==> src/rtl/logic_sweep_eval_if.sv <==
// Bundled control, LUT and result signals of the truth-table sweeper.
`timescale 1ns/1ps
interface logic_sweep_eval_if #(
  parameter int N_IN = 3
);
  logic                   start;
  logic                   cmp_en;
  logic [(1<<N_IN)-1:0]   lut_dut;
  logic [(1<<N_IN)-1:0]   lut_ref;
  logic                   busy;
  logic [N_IN-1:0]        vec_o;
  logic                   out_o;
  logic                   exp_o;
  logic                   vec_valid;
  logic                   mismatch_o;
  logic [N_IN:0]          ones_cnt;
  logic [N_IN:0]          err_cnt;
  logic [N_IN-1:0]        first_err_vec;
  logic                   first_err_valid;
  logic                   done;

  modport master (
    output start, cmp_en, lut_dut, lut_ref,
    input  busy, vec_o, out_o, exp_o, vec_valid, mismatch_o,
           ones_cnt, err_cnt, first_err_vec, first_err_valid, done
  );

  modport slave (
    input  start, cmp_en, lut_dut, lut_ref,
    output busy, vec_o, out_o, exp_o, vec_valid, mismatch_o,
           ones_cnt, err_cnt, first_err_vec, first_err_valid, done
  );
endinterface

==> src/rtl/logic_sweep_eval.sv <==
// Exhaustive truth-table sweeper: walks every input vector of an N_IN-input LUT,
// holds each for HOLD_CYCLES clocks, and tallies ones, mismatches and the first failure.
`timescale 1ns/1ps
module logic_sweep_eval #(
  parameter int N_IN        = 3,
  parameter int HOLD_CYCLES = 1
) (
  input  logic              clk,
  input  logic              rst_n,
  logic_sweep_eval_if.slave sw
);
  localparam int NV = 1 << N_IN;
  localparam int HW = $clog2(HOLD_CYCLES + 1);
  localparam logic [HW-1:0] HOLD_LAST = HW'(HOLD_CYCLES - 1);
  localparam logic [N_IN:0] IDX_LAST  = (N_IN+1)'(NV - 1);

  typedef enum logic [1:0] {IDLE, RUN, DONE} state_t;

  state_t          state, state_n;
  logic [N_IN:0]   idx, idx_n;
  logic [HW-1:0]   hold, hold_n;
  logic            take;
  logic [NV-1:0]   cap_dut, cap_ref, dut_n, ref_n;
  logic            cap_cmp, cmp_n;
  logic            run_n;
  logic [N_IN-1:0] vsel_n;

  logic            busy_q, out_q, exp_q, vv_q, mm_q, done_q, fevv_q;
  logic [N_IN-1:0] vec_q, fev_q;
  logic [N_IN:0]   ones_q, err_q;

  always_ff @(posedge clk or negedge rst_n) begin
    if (!rst_n) begin
      state <= IDLE;
      idx   <= '0;
      hold  <= '0;
    end else begin
      state <= state_n;
      idx   <= idx_n;
      hold  <= hold_n;
    end
  end

  always_comb begin
    state_n = state;
    idx_n   = idx;
    hold_n  = hold;
    take    = 1'b0;
    case (state)
      IDLE: if (sw.start) begin
        state_n = RUN;
        idx_n   = '0;
        hold_n  = '0;
        take    = 1'b1;
      end
      RUN: begin
        if (hold == HOLD_LAST) begin
          hold_n = '0;
          if (idx == IDX_LAST) state_n = DONE;
          else                 idx_n   = idx + (N_IN+1)'(1);
        end else begin
          hold_n = hold + HW'(1);
        end
      end
      DONE:    state_n = IDLE;
      default: state_n = IDLE;
    endcase
  end

  // Outputs are registered from next-state values so vector 0 shows right after start.
  assign dut_n  = take ? sw.lut_dut : cap_dut;
  assign ref_n  = take ? sw.lut_ref : cap_ref;
  assign cmp_n  = take ? sw.cmp_en  : cap_cmp;
  assign run_n  = (state_n == RUN);
  assign vsel_n = idx_n[N_IN-1:0];

  always_ff @(posedge clk or negedge rst_n) begin
    if (!rst_n) begin
      cap_dut <= '0;
      cap_ref <= '0;
      cap_cmp <= 1'b0;
      busy_q  <= 1'b0;
      vec_q   <= '0;
      out_q   <= 1'b0;
      exp_q   <= 1'b0;
      vv_q    <= 1'b0;
      mm_q    <= 1'b0;
      done_q  <= 1'b0;
    end else begin
      cap_dut <= dut_n;
      cap_ref <= ref_n;
      cap_cmp <= cmp_n;
      busy_q  <= run_n;
      vec_q   <= run_n ? vsel_n : '0;
      out_q   <= run_n & dut_n[vsel_n];
      exp_q   <= run_n & ref_n[vsel_n];
      vv_q    <= run_n & (hold_n == '0);
      mm_q    <= run_n & cmp_n & (dut_n[vsel_n] ^ ref_n[vsel_n]);
      done_q  <= (state_n == DONE);
    end
  end

  // Tallies advance once per vector, on its vec_valid cycle, and survive until the next start.
  always_ff @(posedge clk or negedge rst_n) begin
    if (!rst_n) begin
      ones_q <= '0;
      err_q  <= '0;
      fev_q  <= '0;
      fevv_q <= 1'b0;
    end else if (take) begin
      ones_q <= '0;
      err_q  <= '0;
      fev_q  <= '0;
      fevv_q <= 1'b0;
    end else if (vv_q) begin
      ones_q <= ones_q + {{N_IN{1'b0}}, out_q};
      if (mm_q) begin
        err_q <= err_q + (N_IN+1)'(1);
        if (!fevv_q) begin
          fev_q  <= vec_q;
          fevv_q <= 1'b1;
        end
      end
    end
  end

  assign sw.busy            = busy_q;
  assign sw.vec_o           = vec_q;
  assign sw.out_o           = out_q;
  assign sw.exp_o           = exp_q;
  assign sw.vec_valid       = vv_q;
  assign sw.mismatch_o      = mm_q;
  assign sw.ones_cnt        = ones_q;
  assign sw.err_cnt         = err_q;
  assign sw.first_err_vec   = fev_q;
  assign sw.first_err_valid = fevv_q;
  assign sw.done            = done_q;
endmodule
==> src/flat_wrapper.sv <==
// flat-port wrapper written by rule: the top's interface ports become plain ports
module logic_sweep_eval_flat 
#(
  parameter int N_IN        = 3,
  parameter int HOLD_CYCLES = 1
)
  (clk, rst_n, sw_start, sw_cmp_en, sw_lut_dut, sw_lut_ref, sw_busy, sw_vec_o, sw_out_o, sw_exp_o, sw_vec_valid, sw_mismatch_o, sw_ones_cnt, sw_err_cnt, sw_first_err_vec, sw_first_err_valid, sw_done);
  logic_sweep_eval_if #(.N_IN(N_IN)) sw_i ();
  input  logic clk;
  input  logic rst_n;
  input wire logic [$bits(sw_i.start)-1:0] sw_start;
  input wire logic [$bits(sw_i.cmp_en)-1:0] sw_cmp_en;
  input wire logic [$bits(sw_i.lut_dut)-1:0] sw_lut_dut;
  input wire logic [$bits(sw_i.lut_ref)-1:0] sw_lut_ref;
  output wire logic [$bits(sw_i.busy)-1:0] sw_busy;
  output wire logic [$bits(sw_i.vec_o)-1:0] sw_vec_o;
  output wire logic [$bits(sw_i.out_o)-1:0] sw_out_o;
  output wire logic [$bits(sw_i.exp_o)-1:0] sw_exp_o;
  output wire logic [$bits(sw_i.vec_valid)-1:0] sw_vec_valid;
  output wire logic [$bits(sw_i.mismatch_o)-1:0] sw_mismatch_o;
  output wire logic [$bits(sw_i.ones_cnt)-1:0] sw_ones_cnt;
  output wire logic [$bits(sw_i.err_cnt)-1:0] sw_err_cnt;
  output wire logic [$bits(sw_i.first_err_vec)-1:0] sw_first_err_vec;
  output wire logic [$bits(sw_i.first_err_valid)-1:0] sw_first_err_valid;
  output wire logic [$bits(sw_i.done)-1:0] sw_done;
  assign sw_i.start = sw_start;
  assign sw_i.cmp_en = sw_cmp_en;
  assign sw_i.lut_dut = sw_lut_dut;
  assign sw_i.lut_ref = sw_lut_ref;
  assign sw_busy = sw_i.busy;
  assign sw_vec_o = sw_i.vec_o;
  assign sw_out_o = sw_i.out_o;
  assign sw_exp_o = sw_i.exp_o;
  assign sw_vec_valid = sw_i.vec_valid;
  assign sw_mismatch_o = sw_i.mismatch_o;
  assign sw_ones_cnt = sw_i.ones_cnt;
  assign sw_err_cnt = sw_i.err_cnt;
  assign sw_first_err_vec = sw_i.first_err_vec;
  assign sw_first_err_valid = sw_i.first_err_valid;
  assign sw_done = sw_i.done;
  logic_sweep_eval #(.N_IN(N_IN), .HOLD_CYCLES(HOLD_CYCLES)) u_core (.clk(clk), .rst_n(rst_n), .sw(sw_i));
endmodule
==> config.mk <==
export PLATFORM = asap7
export DESIGN_NAME = logic_sweep_eval_flat
export DESIGN_NICKNAME = d
export VERILOG_FILES = /design/src/rtl/logic_sweep_eval_if.sv /design/src/rtl/logic_sweep_eval.sv /design/src/flat_wrapper.sv
export SDC_FILE = /design/constraint.sdc
export NUM_CORES = 1
export LEC_CHECK = 0
export BUFFER_PORTS_ARGS = -buffer_cell BUFx3_ASAP7_75t_R
export CORE_ASPECT_RATIO = 2
export CORE_MARGIN = 1.5
export CORE_UTILIZATION = 30
export CORNER = WC
export DETAILED_ROUTE_END_ITERATION = 10
export GPL_ROUTABILITY_DRIVEN = 0
export SETUP_SLACK_MARGIN = 20.0
export SYNTH_ARGS = -nofsm -noshare
export SYNTH_HDL_FRONTEND = slang
export SYNTH_SLANG_ARGS = --single-unit
==> constraint.sdc <==
# times in ps, capacitances in fF
create_clock -name clk -period 970 [get_ports clk]
set_clock_uncertainty 5 [all_clocks]
set_input_delay 0 -clock clk [delete_from_list [all_inputs] [get_ports clk]]
set_output_delay 0 -clock clk [all_outputs]
set_load 0.5 [all_outputs]
==> impl_results.md, run 1 <==
* Vias in the first global route at 2285
* First-pass DRT Iterations at 3
* RSZ-0062 raised after global routing: no
* IO Count at 41
* Peak VDD IR at 1.14 mV
* Sink Count at 42
* Finished layout cell area at 44.3 um2
* Share of the synthesized area in the top cell type at 48.0%
* # diodes at 0
* Status: finished clean
* Fmax at 1.47 GHz
* # setup viols final at 0
* Number of I/O port buffers at 40
* Fin. max-slew vios at 0
* Most frequent cells in the layout: 51 x BUFx2, 42 x DFFASRHQNx1, 42 x TIEHIx1, 40 x BUFx3, 32 x INVx1
* Adder-Cell Fraction of Synth Area at 0%
* Worst-margin pin slew at 184 ps
* Design Power at 0.000240 W
* Cells on worst reg2reg path at 8
* Largest family of logic cells by synthesized area: simple AND/OR/NAND/NOR gates
* Yosys warnings at 1
* Sequential share of the synthesized area at 48.0%
* Vias/cell at 5.10
* Congestion Overflow GR at 0
* Detailed Route Iter0 Violations at 40
* Pin count of the biggest net entering global routing at 43
* Post-DP HPWL at 496 um
* Leak pwr at 415 nW
* R2R Setup Slk at 289 ps
* Syn Std Cell Area at 33.2 um2
* Post-route ant nets at 0
* Largest cells by area after synthesis: DFFASRHQNx1 48%, NAND2x1 5.8%, OA21x2 5.5%
* Share of post-route cells with drive strength above 1 at 41.7%
* Startpoint Class: flip-flop
* Max_cap viols at 0
* Relative slew slack at 42.3%
* DRC Markers at 0
* CP Data Required Time at 1019 ps
* FF+latch count, synth at 42
* Maximum root-to-sink buffer count at 2
* Die Wd at 10.4 um
* Die Y at 17.9 um
* Cell Area, Placed at 39.6 um2
* GRT Total Usage at 4.40%
* Final nets at 365
* Final Hold Vio Count at 0
* First-pass GRT wire length at 1050 um
* Simple-Gate Fraction of Synth Area at 20.4%
* Worst-path clk slew at 36 ps
* H-Tree Depth at 2
* Complex-gate fraction of the synthesized area at 19.0%
* Post-layout minimum cycle time at 681 ps
* Post-Synthesis Cells at 225
* Total core area at 108 um2
* Starting Density at 30.7%
* Clk root buf: BUFx4
* CTS tree: done
* Via count at 2312
* Pwr/cell area at 5410 nW/um2
* Layout area overhead at 33.6%
* Setup TNS at 0 ps
* Crit path max fanout at 23
* Synth area leader: DFFASRHQNx1
* Final Cycle Share at 70.2%
* Fillers at 570
* Worst Hold Class: in -> async
* Worst EP arrival at 730 ps
* Drt total wl at 639 um
* DR WL/cell at 1.41 um
* Syn Area/Cell at 0.147 um2
* Row cnt at 54
* Worst-skew pair later-pin latency at 81 ps
* CTS Buf Count at 5
* CP endpoint kind: flip-flop
* Die Area at 186 um2
* XOR/XNOR Fraction of Synth Area at 1.50%
* Library cells used by synthesis at 36
* Most common cell after layout, fill and taps aside: BUFx2
* CP Class: reg -> reg
-- cell families (layout without fill, tap and decap cells) --
family	Yosys count	after routing
buffers and inverters	54	133
and+or+nand+nor	68	68
DFF	42	42
other	1	42
AOI/OAI and AO/OA	57	57
xor gates and xnor gates	3	3
-- worst paths after layout --
| path | startpoint | end |
|---|---|---|
| hold / removal | rst_n | u_core.cap_dut[3] |
| hold reg to reg | u_core.sw.vec_o[0] | u_core.sw.first_err_vec[0] |
| max in group asynchronous | rst_n | u_core.idx[1] |
| min in group clk | sw_start | u_core.sw.ones_cnt[0] |
| setup / recovery | u_core.sw.busy | u_core.sw.mismatch_o |
| setup reg to reg | u_core.sw.busy | u_core.sw.mismatch_o |
-- cell usage after synthesis (all sizes together) --
| library cell | instances |
|---|---|
| OR4 | 1 |
| AND4 | 1 |
| DFFASRHQN | 42 |
| AND3 | 7 |
| AO21 | 16 |
| AOI211 | 3 |
| NAND3 | 7 |
| TIEHI | 1 |
| OR5 | 2 |
| OA211 | 5 |
| XNOR2 | 2 |
| NAND2 | 22 |
| INV | 34 |
| OR3 | 4 |
| NOR3 | 1 |
| AOI22 | 1 |
| BUF | 20 |
| AO33 | 2 |
| NOR2 | 10 |
| OR2 | 1 |
| XOR2 | 1 |
| AOI21 | 1 |
| AO32 | 1 |
| OAI21 | 7 |
| OAI22 | 3 |
| AND2 | 12 |
| OA21 | 18 |
-- stage by stage --
| step | utilization [%] | setup WS [ps] | instances | hold slack [ps] |
|---|---|---|---|---|
| detailed placement | 36.7 | 298 | 395 | 37.3 |
| global placement | 36.7 | 305 | 395 | 36.7 |
| floorplan | - | 441 | 266 | -33.2 |
| global route | 41.1 | 264 | 453 | 1.65 |
| finish | 41.1 | 289 | 453 | 3.83 |
| CTS | 41.1 | 292 | 453 | 3.08 |
-- state kept, by name (all words and copies together), names as in the netlist --
register / flops
u_core.cap_cmp: 1
u_core.cap_dut: 8
u_core.cap_ref: 8
u_core.hold: 1
u_core.idx: 4
u_core.sw.busy: 1
u_core.sw.done: 1
u_core.sw.err_cnt: 4
u_core.sw.exp_o: 1
u_core.sw.first_err_valid: 1
u_core.sw.first_err_vec: 3
u_core.sw.mismatch_o: 1
u_core.sw.ones_cnt: 4
u_core.sw.out_o: 1
u_core.sw.vec_o: 3
-- area by class of cell --
class	count	area [um2]	share of cell area, %
sequential	42	15.9	35.9
multi-input combinational	128	13.5	30.6
timing repair buffer	92	7.36	16.6
tap	108	3.15	7.11
tie	42	1.84	4.15
inverter	34	1.56	3.52
clock buffer	7	0.919	2.07
-- worst max-delay path: stages (launching register included) --
cell and delay [ps]:
DFFASRHQNx1 155, NAND3x2 122, BUFx2 112, NOR2x1 33, AO21x1 42, OA211x2 51, AOI211x1 40, XOR2x1 42
AND3x2 43
-- routing by layer --
metal,vias up,wire [um],global-route usage (%)
M7,-,0,0
M5,0,33,2.25
M6,0,0,0
M2,1270,201,7.25
M3,96,367,10.3
M1,919,-,-
M4,27,36,1.39
-- power by group --
part           switching [W]  internal (W)  leakage [nW]  total [W]
registers          0.0000130     0.0000653           102  0.0000784
clock network      0.0000122     0.0000140          16.7  0.0000263
logic              0.0000636     0.0000711           296   0.000135
total              0.0000888      0.000150           415   0.000240
-- repair_timing --
item | in CTS | in global routing
setup buffers | 0 | 0
hold buffers | 51 | 0
endpoints found under the setup margin | 0 | 0
hold endpoints to repair | 66 | 0
Power figures use the tool's default switching activity.
==> run 2: changes to the inputs <==
==> constraint.sdc (replaced) <==
# times in ps, capacitances in fF
create_clock -name clk -period 714 [get_ports clk]
set_clock_uncertainty 5 [all_clocks]
set_input_delay 0 -clock clk [delete_from_list [all_inputs] [get_ports clk]]
set_output_delay 0 -clock clk [all_outputs]
set_load 0.5 [all_outputs]
==> impl_results.md, run 2 (synthesis results as in run 1) <==
* Status: finished clean
* Max_cap viols at 0
* Part of the power in combinational logic at 56.5%
* Final Cycle Share at 87.4%
* Cells after DPL at 397
* Layout Cells excl Fill at 456
* CTS Buf Count at 5
* Die Wd at 10.4 um
* Worst r2r src: u_core.sw.busy
* CP Class: reg -> reg
* Final Hold Slack at 16.3 ps
* CP endpoint kind: flip-flop
* Worst path setup slack after routing at 89.8 ps
* Clock power share at 10.9%
* Post-layout minimum cycle time at 624 ps
* DR WL/cell at 1.44 um
* Finished layout cell area at 44.5 um2
* Layout area overhead at 34.3%
* Number of I/O port buffers at 40
* CP bufs+invs at 1
* Vias in the first global route at 2351
* Most common cell after layout, fill and taps aside: BUFx2
* Leak pwr at 418 nW
* Fmax at 1.60 GHz
* Drt total wl at 655 um
* H-Tree Depth at 2
* Share of post-route cells with drive strength above 1 at 42.2%
* CTS tree: done
* GRT Total Usage at 4.55%
* Die Y at 17.9 um
* Starting Density at 30.7%
* Total core area at 108 um2
* Setup bufs post-CTS at 0
* Row cnt at 54
* Cell Area, Placed at 39.7 um2
* Maximum root-to-sink buffer count at 2
* Worst Hold Class: in -> reg
* Share of power burned in registers at 32.6%
* Worst-margin pin slew at 190 ps
* Top Registers: u_core.cap_dut (8), u_core.cap_ref (8)
* Crit path largest cell delay at 153 ps
* CP Data Required Time at 764 ps
* Most frequent cells in the layout: 54 x BUFx2, 42 x DFFASRHQNx1, 42 x TIEHIx1, 40 x BUFx3, 32 x INVx1
* Clk root buf: BUFx4
* Post-CTS Hold Buffers at 50
* Sw Share at 37.3%
* Internal power at 0.000204 W
* Pin count of the biggest net entering global routing at 43
* Post-route ant nets at 0
* Crit-path slowest cell: DFFASRHQNx1
* Congestion Overflow GR at 0
* Detailed Route Iter0 Violations at 22
* Worst EP arrival at 674 ps
* DRC Markers at 0
* CP Depth at 9
* Via count at 2325
* Crit-path leading delay family: simple AND/OR/NAND/NOR gates
* Fin. max-slew vios at 0
* RSZ-0062 raised after global routing: no
* R2R Setup Slk at 90 ps
* Crit path max fanout at 25
* Peak VDD IR at 1.48 mV
* First-pass DRT Iterations at 3
* Worst-skew pair later-pin latency at 81 ps
* Sink Count at 42
* Worst Hold Depth at 6
* Final nets at 368
* # setup viols final at 0
* First-pass GRT wire length at 1090 um
* Startpoint Class: flip-flop
* Dpl ws at 96.2 ps
* Fillers at 596
* Critical path endpoint: u_core.sw.mismatch_o
* IO Count at 41
* Cells on worst reg2reg path at 9
* Cell Chain, Critical Path: NAND3x2 -> BUFx2 -> NAND2x1 -> OA21x2 -> OR3x1 -> OAI21x1 -> AOI211x1 -> XOR2x1 -> AND3x2
* Pwr/cell area at 7330 nW/um2
* Worst-path clk slew at 35 ps
* Post-DP HPWL at 514 um
* Vias/cell at 5.10
* # diodes at 0
* Final Hold Vio Count at 0
* Setup crit start: u_core.sw.busy
* Relative slew slack at 40.5%
* Die Area at 186 um2
* R2r endpoint: u_core.sw.mismatch_o
* P_sw at 0.000122 W
* Setup TNS at 0 ps
-- run 2: layout make-up --
class	instances	area (um2)	share of cell area, %
Tie cell	42	1.84	4.13
Timing Repair Buffer	95	7.58	17.0
Tap cell	108	3.15	7.08
Multi-Input combinational cell	128	13.5	30.4
Sequential cell	42	15.9	35.8
Inverter	34	1.56	3.50
Clock buffer	7	0.919	2.06
-- run 2: worst min-delay path by stage --
stage                       start           endpoint
finish              sw_lut_dut[5]  u_core.cap_dut[5]
global route        sw_lut_dut[5]  u_core.cap_dut[5]
global placement    sw_lut_dut[2]  u_core.cap_dut[2]
detailed placement  sw_lut_dut[2]  u_core.cap_dut[2]
CTS                 sw_lut_dut[3]  u_core.cap_dut[3]
floorplan                   rst_n     u_core.cap_cmp
-- run 2: layer usage --
metal	vias to the layer above	track usage, %	wire length (um)
M7	-	0	0
M6	0	0	0
M5	0	2.01	29
M4	29	1.42	40
M3	94	10.8	382
M2	1277	7.61	203
M1	925	-	-
-- run 2: worst reg2reg max path: cells and delay by family (launching register included) --
kind / cells / stage delay [ps]
buf+inv: 1 / 89
simple gates: 4 / 237
flops: 1 / 153
compound gates: 3 / 88
xor+xnor: 1 / 26
-- run 2: power by group through the flow --
stage | logic (W) | registers, W | clock network (W)
after detailed placement | 0.000175 | 0.000108 | 0
after global routing | 0.000196 | 0.000108 | 0.0000384
after floorplan | 0.000159 | 0.000103 | 0
final | 0.000184 | 0.000107 | 0.0000354
after global placement | 0.000174 | 0.000108 | 0
after CTS | 0.000185 | 0.000107 | 0.0000368
-- run 2: through the flow --
step	power (W)	utilization, %
after global placement	0.000281	36.8
after floorplan	0.000261	-
final	0.000326	41.3
after CTS	0.000329	41.1
after global routing	0.000342	41.3
after detailed placement	0.000283	36.8
==> run 3: changes to the inputs <==
--- a/config.mk
+++ b/config.mk
@@ -10,6 +10,7 @@
 export CORE_MARGIN = 1.5
 export CORE_UTILIZATION = 30
 export CORNER = WC
+export CTS_BUF_LIST = BUFx8_ASAP7_75t_R
 export DETAILED_ROUTE_END_ITERATION = 10
 export GPL_ROUTABILITY_DRIVEN = 0
 export SETUP_SLACK_MARGIN = 20.0
==> impl_results.md, run 3 (synthesis results as in run 1) <==
* Die Wd at 10.4 um
* Worst-path clk slew at 23 ps
* Worst r2r src: u_core.sw.busy
* Share of post-route cells with drive strength above 1 at 38.9%
* Number of I/O port buffers at 40
* CP Class: reg -> reg
* First-pass DRT Iterations at 2
* Final Hold Vio Count at 0
* Setup TNS at 0 ps
* Total core area at 108 um2
* Layout area overhead at 30.3%
* Startpoint Class: flip-flop
* DRC Markers at 0
* Detailed Route Iter0 Violations at 31
* Final Hold Slack at 5.46 ps
* # diodes at 0
* R2r endpoint: u_core.sw.mismatch_o
* Fmax at 1.61 GHz
* Worst-skew pair later-pin latency at 68 ps
* Row cnt at 54
* Pin count of the biggest net entering global routing at 43
* Die Area at 186 um2
* Worst Hold Launch: sw_lut_dut[5]
* Status: finished clean
* Top Registers: u_core.cap_dut (8), u_core.cap_ref (8)
* CP endpoint kind: flip-flop
* Die Y at 17.9 um
* Sink Count at 42
* Post-CTS Hold Buffers at 33
* Pwr/cell area at 7400 nW/um2
* Worst EP arrival at 658 ps
* Cells on worst reg2reg path at 9
* Most frequent cells in the layout: 42 x DFFASRHQNx1, 42 x TIEHIx1, 40 x BUFx3, 35 x BUFx2, 32 x INVx1
* Crit path max fanout at 25
* CTS tree: done
* Worst Hold Class: in -> reg
* Leak pwr at 402 nW
* First-pass GRT wire length at 1040 um
* Cell Area, Placed at 39.7 um2
* Final Cycle Share at 87.2%
* Maximum root-to-sink buffer count at 2
* Vias/cell at 5.12
* Clk root buf: BUFx8
* Peak VDD IR at 1.55 mV
* Cells after DPL at 397
* Post-layout minimum cycle time at 623 ps
* # setup viols final at 0
* IO Count at 41
* Fin. max-slew vios at 0
* Via count at 2237
* Final nets at 349
* Setup bufs post-CTS at 0
* RSZ-0062 raised after global routing: no
* Post-route ant nets at 0
* Hold Path End: u_core.cap_dut[5]
* Max_cap viols at 0
* Relative slew slack at 41.1%
* Starting Density at 30.7%
* H-Tree Depth at 2
* DR WL/cell at 1.46 um
* CP Data Required Time at 749 ps
* Congestion Overflow GR at 0
* Vias in the first global route at 2237
* Worst-margin pin slew at 189 ps
* Worst Hold Depth at 5
* GRT Total Usage at 4.37%
* CTS Buf Count at 5
* Drt total wl at 640 um
* R2R Setup Slk at 91 ps
* Post-DP HPWL at 514 um
* Layout Cells excl Fill at 437
* Finished layout cell area at 43.2 um2
run 3: cell count changes in the layout (fill, tap and decap cells not counted), sizes merged:
cell  change
BUF      -21
INV       +2
run 3: report_power, final:
group	switching (W)	total, W	leakage (nW)	internal (W)
clock	0.0000170	0.0000362	17.9	0.0000192
sequential	0.0000178	0.000107	102	0.0000890
combinational	0.0000856	0.000177	282	0.0000907
run 3: layout make-up:
cell class              count  area, um2
clock inverters             2      0.117
fillers                   586       64.7
flip-flops and latches     42       15.9
well taps                 108       3.15
repair buffers             76       6.20
clock buffers               5      0.875
multi-input cells         128       13.5
inverters                  34       1.56
tie cells                  42       1.84
run 3: worst max-delay path by stage:
stage	from	slack [ps]	endpoint
after detailed placement	u_core.sw.busy	96	u_core.sw.mismatch_o
after CTS	u_core.sw.busy	93	u_core.sw.mismatch_o
after global placement	u_core.sw.busy	104	u_core.sw.mismatch_o
after floorplan	u_core.sw.busy	185	u_core.sw.mismatch_o
final	u_core.sw.busy	91	u_core.sw.mismatch_o
after global routing	u_core.sw.busy	64	u_core.sw.mismatch_o
run 3: critical path, stage by stage, from the launching register on:
cell and delay (ps):
DFFASRHQNx1 149, NAND3x2 122, BUFx2 81, NAND2x1 18
OA21x2 30, OR3x1 51, OAI21x1 15, AOI211x1 43
XOR2x1 27, AND3x2 43
run 3: layer usage:
layer  wire (um)  share of wire (%)  vias up  global-route usage [%]
M2           205                 32     1240                    7.35
M1             -                  -      887                       -
M7             0                  0        -                       0
M3           369                 58       86                    10.3
M6             0                  0        0                       0
M4            36                5.6       24                    1.42
M5            29                4.5        0                    1.99
run 3: per-stage QoR:
stage | setup slack, ps | utilization (%) | power [W]
6_report | 91.1 | 40.1 | 0.000320
5_1_grt | 63.8 | 40.1 | 0.000335
4_1_cts | 93.4 | 40.1 | 0.000322
3_5_place_dp | 96.2 | 36.8 | 0.000283
3_3_place_gp | 104 | 36.8 | 0.000281
2_1_floorplan | 185 | - | 0.000261
